--- src/rtl/mcycle_sequencer_if.sv ---
// Execute-stage <-> multi-cycle multiply/divide handshake bundle.
// The pipeline side is the master; the sequencer is the slave.
interface mcycle_sequencer_if #(
    parameter int WIDTH = 32
);
    logic             Start;
    logic             MCycleOp;
    logic             Abort;
    logic [WIDTH-1:0] Operand1;
    logic [WIDTH-1:0] Operand2;
    logic [WIDTH-1:0] Result1;
    logic [WIDTH-1:0] Result2;
    logic             Busy;
    logic             Done;

    modport master (
        output Start, MCycleOp, Abort, Operand1, Operand2,
        input  Result1, Result2, Busy, Done
    );

    modport slave (
        input  Start, MCycleOp, Abort, Operand1, Operand2,
        output Result1, Result2, Busy, Done
    );
endinterface

--- src/rtl/mcycle_sequencer.sv ---
// Iterative shift/add multiplier and restoring divider for the Execute stage.
// One iteration per clock; results are published for a single Done cycle.
module mcycle_sequencer #(
    parameter int WIDTH = 32
) (
    input  logic              CLK,
    input  logic              Reset,
    mcycle_sequencer_if.slave bus
);
    localparam int CW = (WIDTH > 2) ? $clog2(WIDTH) : 1;

    typedef enum logic [1:0] {IDLE, COMPUTE, DONE} state_e;

    state_e           state_q, state_d;
    logic [CW-1:0]    count_q, count_d;
    logic             op_q, op_d;
    // Multiplicand for multiply, divisor for divide.
    logic [WIDTH-1:0] opnd_q, opnd_d;
    // hi: product high part (with carry) or partial remainder R.
    // lo: multiplier shift register or quotient/dividend Q.
    logic [WIDTH:0]   hi_q, hi_d;
    logic [WIDTH-1:0] lo_q, lo_d;
    logic [WIDTH-1:0] res1_q, res1_d;
    logic [WIDTH-1:0] res2_q, res2_d;

    logic [WIDTH:0]   mul_sum;
    logic [WIDTH:0]   div_sh;
    logic [WIDTH:0]   div_diff;
    logic [WIDTH:0]   hi_nx;
    logic [WIDTH-1:0] lo_nx;
    logic             last;

    // One datapath iteration for whichever operation is latched.
    always_comb begin
        mul_sum  = hi_q + (lo_q[0] ? {1'b0, opnd_q} : '0);
        div_sh   = {hi_q[WIDTH-1:0], lo_q[WIDTH-1]};
        div_diff = div_sh - {1'b0, opnd_q};
        hi_nx    = {1'b0, mul_sum[WIDTH:1]};
        lo_nx    = {mul_sum[0], lo_q[WIDTH-1:1]};
        if (op_q) begin
            if (div_sh >= {1'b0, opnd_q}) begin
                hi_nx = div_diff;
                lo_nx = {lo_q[WIDTH-2:0], 1'b1};
            end else begin
                hi_nx = div_sh;
                lo_nx = {lo_q[WIDTH-2:0], 1'b0};
            end
        end
    end

    assign last = (count_q == CW'(WIDTH - 1));

    always_comb begin
        state_d = state_q;
        count_d = count_q;
        op_d    = op_q;
        opnd_d  = opnd_q;
        hi_d    = hi_q;
        lo_d    = lo_q;
        res1_d  = res1_q;
        res2_d  = res2_q;
        unique case (state_q)
            IDLE: begin
                if (bus.Start && !bus.Abort) begin
                    op_d    = bus.MCycleOp;
                    opnd_d  = bus.MCycleOp ? bus.Operand2 : bus.Operand1;
                    lo_d    = bus.MCycleOp ? bus.Operand1 : bus.Operand2;
                    hi_d    = '0;
                    count_d = '0;
                    state_d = COMPUTE;
                end
            end
            COMPUTE: begin
                if (bus.Abort) begin
                    state_d = IDLE;
                end else begin
                    hi_d    = hi_nx;
                    lo_d    = lo_nx;
                    count_d = count_q + 1'b1;
                    if (last) begin
                        // Product {hi,lo} and {R,Q} share the same result mapping.
                        res1_d  = lo_nx;
                        res2_d  = hi_nx[WIDTH-1:0];
                        state_d = DONE;
                    end
                end
            end
            DONE: begin
                state_d = IDLE;
            end
            default: begin
                state_d = IDLE;
            end
        endcase
    end

    always_ff @(posedge CLK or posedge Reset) begin
        if (Reset) begin
            state_q <= IDLE;
            count_q <= '0;
            op_q    <= 1'b0;
            opnd_q  <= '0;
            hi_q    <= '0;
            lo_q    <= '0;
            res1_q  <= '0;
            res2_q  <= '0;
        end else begin
            state_q <= state_d;
            count_q <= count_d;
            op_q    <= op_d;
            opnd_q  <= opnd_d;
            hi_q    <= hi_d;
            lo_q    <= lo_d;
            res1_q  <= res1_d;
            res2_q  <= res2_d;
        end
    end

    // Busy follows Start combinationally in IDLE so the stall starts in the request cycle.
    assign bus.Busy    = (state_q == COMPUTE) || ((state_q == IDLE) && bus.Start);
    assign bus.Done    = (state_q == DONE);
    assign bus.Result1 = res1_q;
    assign bus.Result2 = res2_q;
endmodule

--- src/flat_wrapper.sv ---
// flat-port wrapper written by rule: the top's interface ports become plain ports
module mcycle_sequencer_flat 
#(
    parameter int WIDTH = 32
)
  (CLK, Reset, bus_Start, bus_MCycleOp, bus_Abort, bus_Operand1, bus_Operand2, bus_Result1, bus_Result2, bus_Busy, bus_Done);
  mcycle_sequencer_if #(.WIDTH(WIDTH)) bus_i ();
  input  logic CLK;
  input  logic Reset;
  input wire logic [$bits(bus_i.Start)-1:0] bus_Start;
  input wire logic [$bits(bus_i.MCycleOp)-1:0] bus_MCycleOp;
  input wire logic [$bits(bus_i.Abort)-1:0] bus_Abort;
  input wire logic [$bits(bus_i.Operand1)-1:0] bus_Operand1;
  input wire logic [$bits(bus_i.Operand2)-1:0] bus_Operand2;
  output wire logic [$bits(bus_i.Result1)-1:0] bus_Result1;
  output wire logic [$bits(bus_i.Result2)-1:0] bus_Result2;
  output wire logic [$bits(bus_i.Busy)-1:0] bus_Busy;
  output wire logic [$bits(bus_i.Done)-1:0] bus_Done;
  assign bus_i.Start = bus_Start;
  assign bus_i.MCycleOp = bus_MCycleOp;
  assign bus_i.Abort = bus_Abort;
  assign bus_i.Operand1 = bus_Operand1;
  assign bus_i.Operand2 = bus_Operand2;
  assign bus_Result1 = bus_i.Result1;
  assign bus_Result2 = bus_i.Result2;
  assign bus_Busy = bus_i.Busy;
  assign bus_Done = bus_i.Done;
  mcycle_sequencer #(.WIDTH(WIDTH)) u_core (.CLK(CLK), .Reset(Reset), .bus(bus_i));
endmodule
--- config.mk ---
export PLATFORM = ihp-sg13g2
export DESIGN_NAME = mcycle_sequencer_flat
export DESIGN_NICKNAME = d
export VERILOG_FILES = /design/src/rtl/mcycle_sequencer_if.sv /design/src/rtl/mcycle_sequencer.sv /design/src/flat_wrapper.sv
export SDC_FILE = /design/constraint.sdc
export NUM_CORES = 1
export LEC_CHECK = 0
export BUFFER_PORTS_ARGS = -buffer_cell sg13g2_buf_4
export CORE_MARGIN = 20
export CORE_UTILIZATION = 43
export CTS_BUF_LIST = sg13g2_buf_2
export DETAILED_ROUTE_END_ITERATION = 6
export GPL_TIMING_DRIVEN = 0
export SYNTH_ARGS = -nofsm -noshare
export SYNTH_HDL_FRONTEND = slang
export SYNTH_SLANG_ARGS = --single-unit
export TNS_END_PERCENT = 1
--- constraint.sdc ---
create_clock -name CLK -period 4.85 [get_ports CLK]
set_input_delay 0.485 -clock CLK [delete_from_list [all_inputs] [get_ports CLK]]
set_output_delay 0.485 -clock CLK [all_outputs]
set_load 0.01 [all_outputs]
==> metrics.txt, run 1 <==
Setup WS post-layout=720 ps; Peak Freq=0.242 GHz; post-CTS repair timing setup buffer count=0; Critical Path Most Common Cell=buf_1; Ys Warns=1; share of layout cells above drive strength 1=0.133; Setup Viol. Count Final=0; post-route ant nets=0; syn nets=1901; Syn Inst Count=1832; initial antenna violation count=0; Final Wtd Congestion=0.529; largest net degree at the start of global routing=17; n_diodes=0; kind of critical path=register to register; clk_skew=41.1 ps; I/O Pins=135; Die Y-Extent=281 um; crit share post-route=0.852; CTS Root Cell=buf_2; initial DRC count=1022; Clock Latency Late Sink=480 ps; Std-Cell Rows=63; min cycle time layout=4130 ps; CTS tree=done; wire per inst=33.4 um; Die W=281 um; slew at the pin closest to its max-slew limit=425 ps; area of the multi-input gates=14200 um^2; GRT Total Usage=0.119; critical path required time=5160 ps; sequential share of the synthesized area=0.331; HP Class=input port to register; DIE AREA=79000 um^2; Critical Path End Type=register; synth unique cells=39; DRT Pass-1 Iters=5; hold slack=247 ps; Final Util=0.499; Final Slew Violations=0; FILL cells=3495; Synth Flop Type=dfrbpq_1; CTS Hold Bufs=0; IO Port Bufs=132; WL final=72.9 mm; PwrDens=187 nW/um^2; status=finished, violations left; dpl hpwl=59.5 mm; max-cap violation count=0; Hold Vio Cnt, Final=0; CTS sink cnt=169; nets=2245; Leakage=1930 nW; arrival time worst endpoint=4440 ps; flops & latches, synth=169; vias=14700; Core ar.=57300 um^2; max-fanout violation count=1; setup_tns=0 ps; syn avg cell area=13.6 um^2; Cell Area, Synth=25000 um^2; failing checks=fanout limit; worst slack at placement=752 ps; # Taps=0; first-pass GRT wire length=108 mm; number of global-route vias before repair=14600; kind of cell adding the most delay to the critical path=buffers and inverters; CP max stage delay=340 ps; worst-path cell chain=buf_8 -> buf_8 -> buf_1 -> buf_8 -> buf_1 -> buf_8 -> buf_1 -> buf_8 -> buf_1 -> buf_2 -> buf_1 -> buf_2 -> buf_1 -> buf_1 -> buf_1 -> buf_1 -> buf_1 -> nand2_1 -> xnor2_1 -> xnor2_1 -> mux2_1 -> o21ai_1; DR DRC count=0; Resized Gates After CTS=0; Max-slew headroom=0.831; Tot Pwr=5.35 mW; startpoint types=register; Layout area overhead=14.3%; CP Max Fanout=8; Slowest-stage cell, CP=buf_1; Worst Path Buf+Inv=17; setup repair after global routing missed its margin=no; register area=8280 um^2; GRT overflow=0; CTS clk-pin slew, worst paths=70 ps; Peak supply drop=5.57 mV; leading cell type in the layout, fill and taps excluded=buf_1; Vias/cell=6.71; maximum buffer depth of the clock tree=3; H-tree levels=5; initial cell density of the core=0.437; CTS Buf Count=49; most frequent cells in the layout=buf_1, o21ai_1, nand2_1, dfrbpq_1, buf_4
## worst min-delay path, cell delays in order
cell and delay [ps]:
buf_4 60, a21oi_1 80, a21oi_1 60
## sequential cells by signal (all words and copies together), names as in the netlist
signal              cells
u_core.bus.Result1     32
u_core.bus.Result2     32
u_core.count_q          5
u_core.hi_q            33
u_core.lo_q            32
u_core.op_q             1
u_core.opnd_q          32
u_core.state_q          2
## cell families after synthesis
kind of cell	count (synthesis)	share of synthesized area
muxes	99	0.0719
AOI/OAI and AO/OA	448	0.175
DFF	169	0.331
and+or+nand+nor	723	0.246
buffers and inverters	264	0.101
xor gates and xnor gates	129	0.0749
## power breakdown
part	total, mW	switching, mW	internal (mW)
registers	2.22	0.0718	2.15
clock network	0.597	0.389	0.207
logic	2.54	1.48	1.05
total	5.35	1.94	3.41
## layout make-up
class | instances | area share
clock inverter | 9 | 0.00171
clock buffer | 49 | 0.0156
multi-input combinational | 1399 | 0.497
sequential | 169 | 0.290
inverter | 53 | 0.0102
timing repair buffer | 293 | 0.108
buffer | 211 | 0.0783
## synthesized netlist by cell type, drive strengths merged, types with 6 or more instances
cell / n / share of area
mux2: 99 / 0.072
buf: 211 / 0.089
a21oi: 110 / 0.041
and3: 11 / 0.0056
nand2b: 63 / 0.023
and4: 6 / 0.0035
nor4: 11 / 0.0065
dfrbpq: 169 / 0.33
nand3: 99 / 0.036
or2: 11 / 0.0040
and2: 30 / 0.011
or3: 8 / 0.0041
a22oi: 45 / 0.020
nor3: 37 / 0.014
a21o: 25 / 0.013
nand4: 26 / 0.011
o21ai: 250 / 0.091
inv: 53 / 0.012
nor2: 115 / 0.034
xnor2: 89 / 0.052
xor2: 40 / 0.023
a221oi: 18 / 0.010
nor2b: 54 / 0.020
nand2: 248 / 0.072
## through the flow
stage	area, um^2	instances
after floorplan	25000	1832
final	28600	2183
after detailed placement	28100	2125
after global placement	26900	1964
after CTS	28600	2183
after global routing	28600	2183
## final timing paths
path,start,end,slack [ps],cells after the start
hold / removal,bus_Operand2[2],u_core.opnd_q[2]$_DFFE_PP0P_,250,3
max in group asynchronous,Reset,u_core.hi_q[11]$_DFFE_PP0P_,3610,5
setup reg to reg,u_core.lo_q[0]$_DFFE_PP0P_,u_core.bus.Result2[29]$_DFFE_PP0P_,720,22
setup / recovery,u_core.lo_q[0]$_DFFE_PP0P_,u_core.bus.Result2[29]$_DFFE_PP0P_,720,22
min in group asynchronous,Reset,u_core.opnd_q[8]$_DFFE_PP0P_,580,3
hold reg to reg,u_core.bus.Result2[9]$_DFFE_PP0P_,u_core.bus.Result2[9]$_DFFE_PP0P_,290,2
## per-layer routing
layer	GRT usage	wire length [um]	share of wire
Metal2	0.279	34200	0.47
Metal5	0.000902	492	0.0067
Metal4	0.0105	5430	0.074
Metal3	0.193	32800	0.45
Power figures use the tool's default switching activity.
==> run 2, diff against run 1 <==
--- a/config.mk
+++ b/config.mk
@@ -7,8 +7,9 @@
 export LEC_CHECK = 0
 export BUFFER_PORTS_ARGS = -buffer_cell sg13g2_buf_4
 export CORE_MARGIN = 20
-export CORE_UTILIZATION = 43
+export CORE_UTILIZATION = 30
 export CTS_BUF_LIST = sg13g2_buf_2
+export CTS_CLUSTER_DIAMETER = 60
 export DETAILED_ROUTE_END_ITERATION = 6
 export GPL_TIMING_DRIVEN = 0
 export SYNTH_ARGS = -nofsm -noshare
==> run 2 against run 1 <==
The flow still finishes with violations (fanout limit); clock power increased by 1%; via count increased by 2.0%; non-clock buffer count increased by 2; clock skew increased by 6.1 ps; utilization decreased by 15 points; register-to-register slack about the same; final cell count about the same; largest power group unchanged.
==> metrics.txt, run 2 (same netlist as run 1, synthesis figures left out) <==
FILL cells=5447; crit share post-route=0.850; Hold Vio Cnt, Final=0; CTS sink cnt=169; initial DRC count=1262; CTS Buf Count=49; hold slack=205 ps; share of layout cells above drive strength 1=0.133; CTS Root Cell=buf_2; worst slack at placement=769 ps; Vias/cell=6.84; Final Slew Violations=0; area of the multi-input gates=14200 um^2; Metal3 wire len=33.8 mm; largest net degree at the start of global routing=17; Clock Latency Late Sink=490 ps; kind of critical path=register to register; Metal4 WL post-DR=6.44 mm; status=finished, violations left; DRT Metal2 WL=35.1 mm; post-CTS repair timing setup buffer count=0; nets=2247; post-route ant nets=0; CTS Hold Bufs=0; Cell Area, Placed=28100 um^2; max reg flops=33; vias=14900; WL final=75.6 mm; max-cap violation count=0; Max-slew headroom=0.848; Tot Pwr=5.38 mW; Core ar.=81800 um^2; startpoint types=register; IO Port Bufs=132; Die Y-Extent=329 um; Peak Freq=0.243 GHz; Final Wtd Congestion=0.539; Critical Path Most Common Cell=buf_1; number of global-route vias before repair=14600; H-tree levels=5; initial antenna violation count=0; DRT Pass-1 Iters=5; Setup Viol. Count Final=0; HP Class=input port to register; critical path required time=5160 ps; GRT overflow=0; kind of cell adding the most delay to the critical path=buffers and inverters; DIE AREA=108000 um^2; wire per inst=34.6 um; failing checks=fanout limit; Final Cell Area=28600 um^2; maximum buffer depth of the clock tree=3; Placed Cells=2127; dpl hpwl=62.1 mm; Critical Path End Type=register; Peak supply drop=4.57 mV; Setup WS post-layout=729 ps; Std-Cell Rows=75; CP max stage delay=330 ps; worst-path cell chain=buf_8 -> buf_8 -> buf_1 -> buf_8 -> buf_1 -> buf_8 -> buf_1 -> buf_8 -> buf_1 -> buf_2 -> buf_1 -> buf_2 -> buf_1 -> buf_1 -> buf_1 -> buf_1 -> buf_1 -> nand2_1 -> xnor2_1 -> xnor2_1 -> mux2_1 -> o21ai_1; Worst Path Buf+Inv=17; Leakage=3450 nW; slew at the pin closest to its max-slew limit=381 ps; Resized Gates After CTS=0; most frequent cells in the layout=buf_1, o21ai_1, nand2_1, dfrbpq_1, buf_4; Slowest-stage cell, CP=buf_1; CTS clk-pin slew, worst paths=110 ps; PwrDens=188 nW/um^2; arrival time worst endpoint=4430 ps; CTS tree=done; largest reg by FF count=u_core.hi_q; min cycle time layout=4120 ps; max-fanout violation count=1; # Taps=0; I/O Pins=135; GRT Total Usage=0.0898; Layout area overhead=14.4%; DR DRC count=0; first-pass GRT wire length=111 mm; initial cell density of the core=0.306; setup repair after global routing missed its margin=no; register area=8280 um^2; Non-Filler Instances=2185; n_diodes=0; clk_skew=47.3 ps; Die W=329 um; leading cell type in the layout, fill and taps excluded=buf_1; CP Max Fanout=8
[run 2: cell types whose count changed in the layout (fill, tap and decap cells not counted), sizes merged]
cell,change
buf,+2
[run 2: cell type report]
cell class / count / area share
clock inverter: 9 / 0.00171
buffer: 211 / 0.0782
clock buffer: 49 / 0.0155
inverter: 53 / 0.0102
multi-input combinational: 1399 / 0.496
timing repair buffer: 295 / 0.108
sequential: 169 / 0.290
[run 2: where the power goes]
group / switching (mW) / total (mW) / internal, mW
combinational: 1.51 / 2.56 / 1.05
sequential: 0.0734 / 2.22 / 2.15
clock: 0.394 / 0.604 / 0.207
total: 1.97 / 5.38 / 3.41
[run 2: worst reg2reg max path, stage delays in order, from the launching register on]
cell and delay (ps):
dfrbpq_1 210, buf_8 90, buf_8 80, buf_1 200
buf_8 130, buf_1 210, buf_8 140, buf_1 210
buf_8 140, buf_1 200, buf_2 150, buf_1 200
buf_2 150, buf_1 270, buf_1 230, buf_1 230
buf_1 180, buf_1 330, nand2_1 130, xnor2_1 140
xnor2_1 110, mux2_1 160, o21ai_1 100
[run 2: per-stage QoR]
step                setup TNS, ps  utilization
global route                    0        0.350
floorplan                       0            -
CTS                             0        0.350
global placement            -2120        0.329
finish                          0        0.350
detailed placement              0        0.344
[run 2: worst paths after layout]
path / depth (start not counted) / slack, ps / endpoint / start
setup reg to reg: 22 / 730 / u_core.bus.Result2[29]$_DFFE_PP0P_ / u_core.lo_q[0]$_DFFE_PP0P_
setup / recovery: 22 / 730 / u_core.bus.Result2[29]$_DFFE_PP0P_ / u_core.lo_q[0]$_DFFE_PP0P_
hold / removal: 3 / 210 / u_core.opnd_q[28]$_DFFE_PP0P_ / bus_Operand2[28]
max in group asynchronous: 7 / 3230 / u_core.bus.Result2[28]$_DFFE_PP0P_ / Reset
hold reg to reg: 2 / 300 / u_core.bus.Result2[7]$_DFFE_PP0P_ / u_core.bus.Result2[7]$_DFFE_PP0P_
min in group asynchronous: 4 / 630 / u_core.hi_q[22]$_DFFE_PP0P_ / Reset
[run 2: metal layers]
metal	GRT usage	up-vias	share of wire
Metal5	0	-	0.0038
Metal2	0.214	7095	0.46
Metal4	0.00699	33	0.085
Metal3	0.146	778	0.45
Metal1	-	7036	-
==> run 3, diff against run 2 <==
--- a/config.mk
+++ b/config.mk
@@ -5,6 +5,7 @@
 export SDC_FILE = /design/constraint.sdc
 export NUM_CORES = 1
 export LEC_CHECK = 0
+export ABC_AREA = 1
 export BUFFER_PORTS_ARGS = -buffer_cell sg13g2_buf_4
 export CORE_MARGIN = 20
 export CORE_UTILIZATION = 30
==> constraint.sdc (replaced) <==
create_clock -name CLK -period 3.6 [get_ports CLK]
set_input_delay 0.36 -clock CLK [delete_from_list [all_inputs] [get_ports CLK]]
set_output_delay 0.36 -clock CLK [all_outputs]
set_load 0.01 [all_outputs]
==> run 3 against run 2 <==
The flow still finishes with violations (fanout limit); highest routed layer unchanged; sequential power increased by 39%; maximum frequency increased by 24%; count of clock-buffer cells in the layout unchanged; final cell count decreased by 9.1%; critical path type unchanged.
==> metrics.txt, run 3 <==
Die W=305 um; DIE AREA=93200 um^2; CTS tree=done; post-route ant nets=0; CP max stage delay=220 ps; IO Port Bufs=133; H-tree levels=5; DRT Pass-1 Iters=5; Compound-Gate Fraction of Synth Area=0.173; sequential share of the synthesized area=0.392; mux cell area share after synthesis=0.0146; critical path required time=3930 ps; GRT overflow=0; arrival time worst endpoint=3660 ps; Worst Path Buf+Inv=5; post-CTS repair timing setup buffer count=0; Die Y-Extent=305 um; initial DRC count=876; # Taps=0; crit share post-route=0.925; Critical Path Most Common Cell=nand2_2; status=finished, violations left; CTS Root Cell=buf_2; Setup Viol. Count Final=0; Final Cell Area=24400 um^2; Clk pwr share=0.124; Core ar.=69100 um^2; Clock Latency Late Sink=460 ps; largest net degree at the start of global routing=17; kind of critical path=register to register; CP Max Fanout=8; max reg flops=33; failing checks=fanout limit; kind of cell adding the most delay to the critical path=simple AND/OR/NAND/NOR gates; share of power burned in registers=0.495; Vias/cell=6.42; share of layout cells above drive strength 1=0.149; logic gate share of total power=0.381; largest cells by area after synthesis=dfrbpq_1, nand2_1, o21ai_1, a21oi_1, nor2_1; Slowest-stage cell, CP=dfrbpq_1; Std-Cell Rows=69; XOR/XNOR share of the synthesized area=0.0206; maximum buffer depth of the clock tree=3; largest reg by FF count=u_core.hi_q; vias=12800; flops & latches, synth=169; largest family of logic cells by synthesized area=simple AND/OR/NAND/NOR gates; CTS sink cnt=169; Simple-Gate Fraction of Synth Area=0.308; startpoint types=register; sw frac=0.350; top cells by count, synth=nand2_1, o21ai_1, inv_1; CTS clk-pin slew, worst paths=80 ps; nets=2049; GRT Total Usage=0.0881; Max-slew headroom=0.835; setup repair after global routing missed its margin=no; wire per inst=32.1 um; clk_skew=33.1 ps; initial cell density of the core=0.306; CTS Buf Count=49; syn avg cell area=12.5 um^2; syn nets=1757; Syn Inst Count=1688; Final Wtd Congestion=0.522; Cell Area, Synth=21100 um^2; slew at the pin closest to its max-slew limit=415 ps; Synth Flop Type=dfrbpq_1; Layout area overhead=15.3%; I/O Pins=135; WL final=63.8 mm; first-pass GRT wire length=92.6 mm; post-synthesis cell type with the largest combined area=dfrbpq_1; max-cap violation count=0; dpl hpwl=53.0 mm; initial antenna violation count=0; number of global-route vias before repair=12400; max-fanout violation count=1; min cycle time layout=3330 ps; Yosys top cell area share=0.392; leading cell type in the layout, fill and taps excluded=nand2_1; HP Class=input port to register; most frequent cells in the layout=nand2_1, o21ai_1, inv_1, dfrbpq_1, buf_1; Final Slew Violations=0; Tot Pwr=6.24 mW; Resized Gates After CTS=1; Critical Path End Type=register; CTS Hold Bufs=0; Peak Freq=0.300 GHz; Cell Area, Placed=23800 um^2; Leakage=2900 nW; most frequent cell after synthesis=nand2_1; Ys Warns=1; Internal=4.05 mW; Hold Vio Cnt, Final=0; PwrDens=256 nW/um^2; Peak supply drop=7.86 mV; DR DRC count=0; synth unique cells=32; n_diodes=0; sw power=2.19 mW
-- run 3: cell types whose count changed in the layout (fill, tap and decap cells not counted), moves of 40 or more --
cell     change
xnor2_1     -70
a21oi_1     +40
mux2_1      -82
buf_1      -117
nand2_1    +185
nand2_2     +65
inv_1      +124
-- run 3: per-stage QoR --
step,setup slack [ps],cells,setup TNS [ps],hold WS (ps),utilization
2_1_floorplan,159,1688,0,271,-
3_3_place_gp,-1270,1821,-198370,287,0.334
3_5_place_dp,3.80,1929,0,286,0.345
4_1_cts,85.7,1987,0,130,0.352
5_1_grt,0.732,1987,0,87.0,0.352
6_report,269,1987,0,158,0.352
-- run 3: worst register-to-register path, delay by kind of cell (launching register included) --
kind,cells,stage delay (ps)
simple gates,32,2350
compound gates,1,90
buf+inv,5,570
flops,1,220
-- run 3: final timing paths --
path | start | end | slack (ps) | cells past startpoint
max reg2reg | u_core.lo_q[0]$_DFFE_PP0P_ | u_core.bus.Result2[29]$_DFFE_PP0P_ | 270 | 38
min | bus_Operand1[27] | u_core.lo_q[27]$_DFFE_PP0P_ | 160 | 5
min reg2reg | u_core.bus.Result2[11]$_DFFE_PP0P_ | u_core.bus.Result2[11]$_DFFE_PP0P_ | 300 | 2
min in group asynchronous | Reset | u_core.opnd_q[7]$_DFFE_PP0P_ | 520 | 3
max in group asynchronous | Reset | u_core.hi_q[5]$_DFFE_PP0P_ | 2450 | 5
max | u_core.lo_q[0]$_DFFE_PP0P_ | u_core.bus.Result2[29]$_DFFE_PP0P_ | 270 | 38
-- run 3: logic make-up (layout without fill, tap and decap cells) --
family / count (synthesis) / after routing
compound gates: 393 / 393
buf+inv: 266 / 565
simple gates: 813 / 813
mux: 17 / 17
xor+xnor: 30 / 30
flops: 169 / 169
-- run 3: routing by layer --
layer / vias to the layer above / GRT usage / wire length (um)
Metal2: 5973 / 0.205 / 29300
Metal1: 6150 / - / -
Metal4: 16 / 0.00581 / 4630
Metal3: 614 / 0.147 / 29700
Metal5: - / 0.000550 / 146
-- run 3: layout make-up --
cell class | instances | area, um^2
multi-input cells | 1253 | 10900
fillers | 4584 | 44800
plain buffers | 83 | 914
inverters | 183 | 1030
clock inverters | 9 | 49.0
clock buffers | 49 | 445
flip-flops and latches | 169 | 8280
repair buffers | 241 | 2730
-- run 3: power by group through the flow --
stage                     Sequential [mW]  Combinational (mW)  Clock (mW)
final                                3.09                2.38       0.775
after global routing                 3.10                2.61       0.851
after CTS                            3.08                2.32       0.767
after detailed placement             3.13                2.31           0
after global placement               3.16                2.18           0
after floorplan                      3.11                1.67           0
